<file path="config.mk">
export PLATFORM = asap7
export DESIGN_NAME = booth_mul_iter
export DESIGN_NICKNAME = d
export VERILOG_FILES = /design/src/rtl/booth_mul_iter.sv
export SDC_FILE = /design/constraint.sdc
export NUM_CORES = 1
export LEC_CHECK = 0
export BUFFER_PORTS_ARGS = -buffer_cell BUFx2_ASAP7_75t_R
export CORE_ASPECT_RATIO = 1.75
export CORE_MARGIN = 1.5
export CORE_UTILIZATION = 60
export CORNER = WC
export DETAILED_ROUTE_END_ITERATION = 10
export GPL_TIMING_DRIVEN = 0
export HOLD_SLACK_MARGIN = 6.0
export PLACE_DENSITY = 0.81
export SLEW_MARGIN = 20
export SYNTH_ARGS = -nofsm -noshare
export SYNTH_HDL_FRONTEND = slang
export SYNTH_SLANG_ARGS = --single-unit
</file>
<file path="constraint.sdc">
# times in ps, capacitances in fF
create_clock -name clk -period 1440 [get_ports clk]
set_clock_uncertainty 5 [all_clocks]
set_input_delay 144 -clock clk [delete_from_list [all_inputs] [get_ports clk]]
set_output_delay 144 -clock clk [all_outputs]
set_load 5 [all_outputs]
</file>
<file path="src/rtl/booth_mul_iter.sv">
// -----------------------------------------------------------------------------
// booth_mul_iter
//
// Iterative 32x32 -> 64 multiplier using radix-4 Booth recoding. One Booth
// digit (one partial product) is retired per clock. The operation can be
// signed or unsigned, and the choice is made per request.
//
// Both operands are extended to 34 bits (sign or zero, per mul_signed). This
// makes the unsigned case a plain signed multiply of non-negative values.
// A 34-bit multiplier yields 17 Booth digits. Every operation therefore takes
// exactly 17 BUSY cycles, with no early termination.
//
// Ports:
//   clk         clock, all state updates on the rising edge
//   reset       synchronous, active-high reset
//   x           multiplicand, sampled on the accept edge only
//   y           multiplier, sampled on the accept edge only
//   mul_signed  1 = two's-complement operands, 0 = unsigned (accept edge only)
//   in_valid    request valid
//   in_ready    block idle and able to accept a request
//   out_valid   product valid, held until consumed
//   out_ready   consumer accepts the product
//   p           64-bit product, holds its value until the next completion
// -----------------------------------------------------------------------------
module booth_mul_iter (
    input  logic        clk,
    input  logic        reset,
    input  logic [31:0] x,
    input  logic [31:0] y,
    input  logic        mul_signed,
    input  logic        in_valid,
    output logic        in_ready,
    output logic        out_valid,
    input  logic        out_ready,
    output logic [63:0] p
);

    // Accumulator width. The true product always fits in 64 bits. The extra
    // bits let the Booth sums wrap without losing information, and the
    // modulo-2^68 result's low 64 bits are the exact product.
    localparam int ACC_W = 68;
    localparam logic [4:0] LAST_DIGIT = 5'd16;

    typedef enum logic [1:0] {
        ST_IDLE,
        ST_BUSY,
        ST_DONE
    } state_t;

    state_t state;
    state_t state_next;

    logic [4:0]       count;   // index of the Booth digit being retired
    logic [ACC_W-1:0] mcand;   // extended multiplicand, pre-scaled by 4^count
    logic [34:0]      mplier;  // {y_ext, 1'b0}, shifted right 2 bits per digit
    logic [ACC_W-1:0] acc;

    logic accept;
    logic last_digit;

    // Operand extension on the accept edge
    logic [33:0] x_ext;
    logic [33:0] y_ext;

    assign x_ext = {{2{mul_signed & x[31]}}, x};
    assign y_ext = {{2{mul_signed & y[31]}}, y};

    assign accept     = in_valid & in_ready;
    assign last_digit = (state == ST_BUSY) && (count == LAST_DIGIT);

    // -------------------------------------------------------------------------
    // State register
    // -------------------------------------------------------------------------
    // NOTE: sequential state is written only with non-blocking assignments,
    // so every register samples the values from before the edge.
    always_ff @(posedge clk) begin
        if (reset) begin
            state <= ST_IDLE;
        end else begin
            state <= state_next;
        end
    end

    // -------------------------------------------------------------------------
    // Next-state and handshake outputs
    // -------------------------------------------------------------------------
    // NOTE: every signal driven here gets a default first. No path can leave
    // a signal unassigned, so no latches are inferred.
    always_comb begin
        state_next = state;
        in_ready   = 1'b0;
        out_valid  = 1'b0;

        case (state)
            ST_IDLE: begin
                in_ready = 1'b1;
                if (in_valid) begin
                    state_next = ST_BUSY;
                end
            end
            ST_BUSY: begin
                if (count == LAST_DIGIT) begin
                    state_next = ST_DONE;
                end
            end
            ST_DONE: begin
                out_valid = 1'b1;
                if (out_ready) begin
                    state_next = ST_IDLE;
                end
            end
            default: begin
                state_next = ST_IDLE;
            end
        endcase
    end

    // -------------------------------------------------------------------------
    // Booth digit decode and partial-product add
    // -------------------------------------------------------------------------
    // The triplet {y[2c+1], y[2c], y[2c-1]} sits in mplier[2:0]. Because
    // mplier starts as {y_ext, 1'b0}, the implicit y[-1] = 0 is already in
    // place for digit 0.
    logic [2:0]       triplet;
    logic [ACC_W-1:0] pp_sel;
    logic             pp_neg;
    logic [ACC_W-1:0] pp_term;
    logic [ACC_W-1:0] acc_sum;

    always_comb begin
        triplet = mplier[2:0];
        pp_sel  = '0;
        pp_neg  = 1'b0;

        case (triplet)
            3'b001, 3'b010: begin               // +X
                pp_sel = mcand;
            end
            3'b011: begin                       // +2X
                pp_sel = mcand << 1;
            end
            3'b100: begin                       // -2X
                pp_sel = mcand << 1;
                pp_neg = 1'b1;
            end
            3'b101, 3'b110: begin               // -X
                pp_sel = mcand;
                pp_neg = 1'b1;
            end
            default: begin                      // 000 / 111 -> 0
                pp_sel = '0;
                pp_neg = 1'b0;
            end
        endcase

        // Negation is the one's complement plus a carry-in of 1. The two
        // together form -pp_sel modulo 2^ACC_W, so no separate negator is
        // needed.
        pp_term = pp_neg ? ~pp_sel : pp_sel;
        acc_sum = acc + pp_term + {{(ACC_W-1){1'b0}}, pp_neg};
    end

    // -------------------------------------------------------------------------
    // Datapath registers
    // -------------------------------------------------------------------------
    // NOTE: the datapath registers are reset together with the control state.
    // The product register is architecturally visible, and it must read zero
    // after reset.
    always_ff @(posedge clk) begin
        if (reset) begin
            count  <= '0;
            mcand  <= '0;
            mplier <= '0;
            acc    <= '0;
            p      <= '0;
        end else begin
            case (state)
                ST_IDLE: begin
                    if (accept) begin
                        mcand  <= {{(ACC_W-34){x_ext[33]}}, x_ext};
                        mplier <= {y_ext, 1'b0};
                        acc    <= '0;
                        count  <= '0;
                    end
                end
                ST_BUSY: begin
                    acc    <= acc_sum;
                    // Scaling the multiplicand by 4 gives the next digit its
                    // 4^count weight. Shifting the multiplier by 2 brings the
                    // next triplet into bits [2:0].
                    mcand  <= mcand << 2;
                    mplier <= mplier >> 2;
                    count  <= count + 5'd1;
                    if (last_digit) begin
                        p <= acc_sum[63:0];
                    end
                end
                default: begin
                    // DONE: p holds steady until it is consumed, and the
                    // operand inputs are ignored.
                end
            endcase
        end
    end

endmodule

</file>
==> out/qor.yml <==
cp-start-kind: "register"
dr.pass1.iters: 5
diodes: 0
clk_pin_slew_ps: 25
period_minus_slack_ps: 976.9
slew_headroom: 0.3771
grt_pass1_wl_um: 10620
cts_made_buffers: 14
layoutNonFillerInstCount: 2499
synthFlopType: "DFFHQNx1"
drcViolationCount: 0
cts_tree: "built"
clk_latency_ps: 121
cts_buffer_depth: 3
ant_nets: 0
grt_max_degree: 26
crit_type: "reg2reg"
yosys.area.top_type: "DFFHQNx1"
postCtsHoldBufs: 0
synth.distinct_cells: 47
fin_tns_setup_ps: 0
viasPerCell: 8.365
ios: 135
m4_usage: 0.02613
nets: 2352
m3_usage: 0.3082
use_m2: 0.2738
crit_fanout: 10
synth_top_cell_area_share: 0.2440
area_growth_pct: 7.850
critPathArrivalTime_ps: 1086
fillers: 2396
dp_hpwl_um: 5925
status: "finished, final reports clean"
start_util: 0.6042
via_count: 20910
worst_pin_slew_ps: 199.3
finalSetupViolations: 0
synth.area.top_cells: "DFFHQNx1, XNOR2x2, XOR2x2"
drv_slew: 0
ys_seq_area_frac: 0.2440
rows: 105
syn-cell-area_um2: 278.4
crit_path_end_kind: "register"
cts_sinks: 233
gp_congestion: 0.6566
ys_async_sr_fraction: 0
grt.busiest_layer: "M3"
slowest_delay_ps: 107
synthesis.nets: 2203
layout-drive-gt1-share: 0.4574
cap_violations: 0
cts_resized: 0
cts_setup_buffers: 0
drtIter0Drc: 576
io_buffers: 133
die_w_um: 19.28
htree_levels: 1
vdd_drop_max_uv: 1446
grt_usage: 0.1381
syn_inst: 2133
synth_seq_cells: 233
crit_path_top_delay_cell: "DFFHQNx1"
routed_wl_um: 7221
die_h_um: 31.50
hold_path.class: "in2reg"
rsz0062_at_grt: "no"
avgSynthCellArea_um2: 0.1305
dieArea_um2: 607.3
yosysWarnings: 1
cts-root-buf: "BUFx8"
p_leak_uw: 3.861
timing.fmax_mhz: 1024
dp_cells: 2476
fin_crit_sh: 0.6784
crit_top_cell: "OA211x2"
crit_required_ps: 1550
pwr_density_cell_mw_per_mm2: 1484
wl_per_cell_um: 2.890
core_area_um2: 460.8
overflow: 0
final_hold_viol_count: 0
grt_pass1_vias: 19370
cp_cell_sequence: "BUFx6f -> BUFx3 -> BUFx4f -> XOR2x2 -> AOI221x1 -> INVx1 -> FAx1 -> AO33x2 -> OA31x2 -> OA211x2 -> OA211x2 -> OAI21x1 -> AO221x1 -> XNOR2x2 -> OA211x2 -> BUFx3"
-- sequential cells by signal (all words and copies together), names as in the netlist --
signal  cells
acc        64
mcand      64
p          64
mplier     34
count       5
state       2
-- logic make-up (layout without fill, tap and decap cells) --
group / Yosys count / count (layout) / share of synthesized area
DFF: 233 / 233 / 0.2440
adders and majority gates: 43 / 43 / 0.02053
xor gates and xnor gates: 192 / 192 / 0.1111
AOI/OAI and AO/OA: 671 / 671 / 0.3351
and+or+nand+nor: 629 / 629 / 0.2072
buffers and inverters: 365 / 521 / 0.08201
-- final timing paths --
path,slack (ps),cells after the start,start,endpoint
min,58,3,out_ready,state[1]
min reg2reg,69,1,mplier[26],mplier[24]
max,463,16,mplier[2],p[62]
max reg2reg,463,16,mplier[2],p[62]
-- Yosys cell counts (41+ instances only) --
cell,n
XOR2x2,91
INVx1,184
OA211x2,124
AOI21x1,51
XNOR2x2,91
OR3x1,128
DFFHQNx1,233
OR4x1,56
AND3x1,76
BUFx2,149
OA31x2,48
NAND2x1,162
MAJx2,42
AO21x1,65
AOI211x1,66
AO31x2,41
AND2x2,72
OA21x2,104
OR2x2,51
-- cells in the final DEF (no fill, tap or decap), types with 9 or more instances in the layout --
cell	count
AND3x1	76
OA21x2	104
MAJx2	42
BUFx2	283
AO221x1	14
AOI22x1	9
INVx1	184
AND4x1	20
NOR2x1	40
OAI22x1	36
OA31x2	48
BUFx3	16
OA22x2	33
OR3x1	128
AOI21x1	51
OR4x1	56
XNOR2x1	10
AND2x2	72
OAI21x1	33
XOR2x2	91
AOI211x1	66
OR2x2	51
BUFx16f	12
NOR3x1	9
NAND2x1	162
AO32x1	16
DFFHQNx1	233
OA211x2	124
AO31x2	41
XNOR2x2	91
AOI221x1	21
AO21x1	65
-- critical path: cells and delay by family, from the launching register on --
kind / cells / cell delay [ps]
AO/OA/AOI/OAI: 8 / 463
buffers and inverters: 5 / 216
XOR/XNOR: 2 / 120
flip-flops: 1 / 107
adder cells (fa/ha/maj): 1 / 49
-- per-stage QoR --
stage | cell area (um^2) | hold slack (ps) | utilization | worst slack, ps | power (uW)
global placement | 294.2 | 77.34 | 0.6385 | 479.7 | 329.1
finish | 300.3 | 57.87 | 0.6516 | 463.1 | 445.5
floorplan | 278.4 | 74.74 | - | 603.0 | 307.5
global route | 300.3 | 51.55 | 0.6516 | 443.3 | 455.2
CTS | 300.3 | 54.04 | 0.6516 | 471.2 | 443.6
detailed placement | 294.2 | 78.99 | 0.6385 | 474.5 | 331.3
-- area by class of cell --
cell class / instances / area, um^2 / share of cell area
clock inverter: 3 / 0.7144 / 0.002379
timing repair buffer: 133 / 9.696 / 0.03229
multi-input combinational: 1535 / 187.6 / 0.6249
sequential: 233 / 67.94 / 0.2263
clock buffer: 20 / 5.322 / 0.01772
tap: 210 / 6.124 / 0.02039
buffer: 181 / 14.78 / 0.04924
inverter: 184 / 8.048 / 0.02680
-- power breakdown --
| group | internal [uW] | total [uW] | leakage, uW | switching, uW |
|---|---|---|---|---|
| combinational | 69.0 | 153 | 3.13 | 81.0 |
| clock | 61.7 | 117 | 0.120 | 54.9 |
| sequential | 163 | 176 | 0.612 | 11.8 |
| total | 294 | 446 | 3.86 | 148 |
-- routing by layer --
metal  routed length, um  vias to the layer above
M7                    28                        -
M6                     1                        5
M5                   423                        6
M4                   732                      262
M3                  3802                     1374
M2                  2233                    11370
M1                     -                     7887
(Power assumes the default switching activity.)
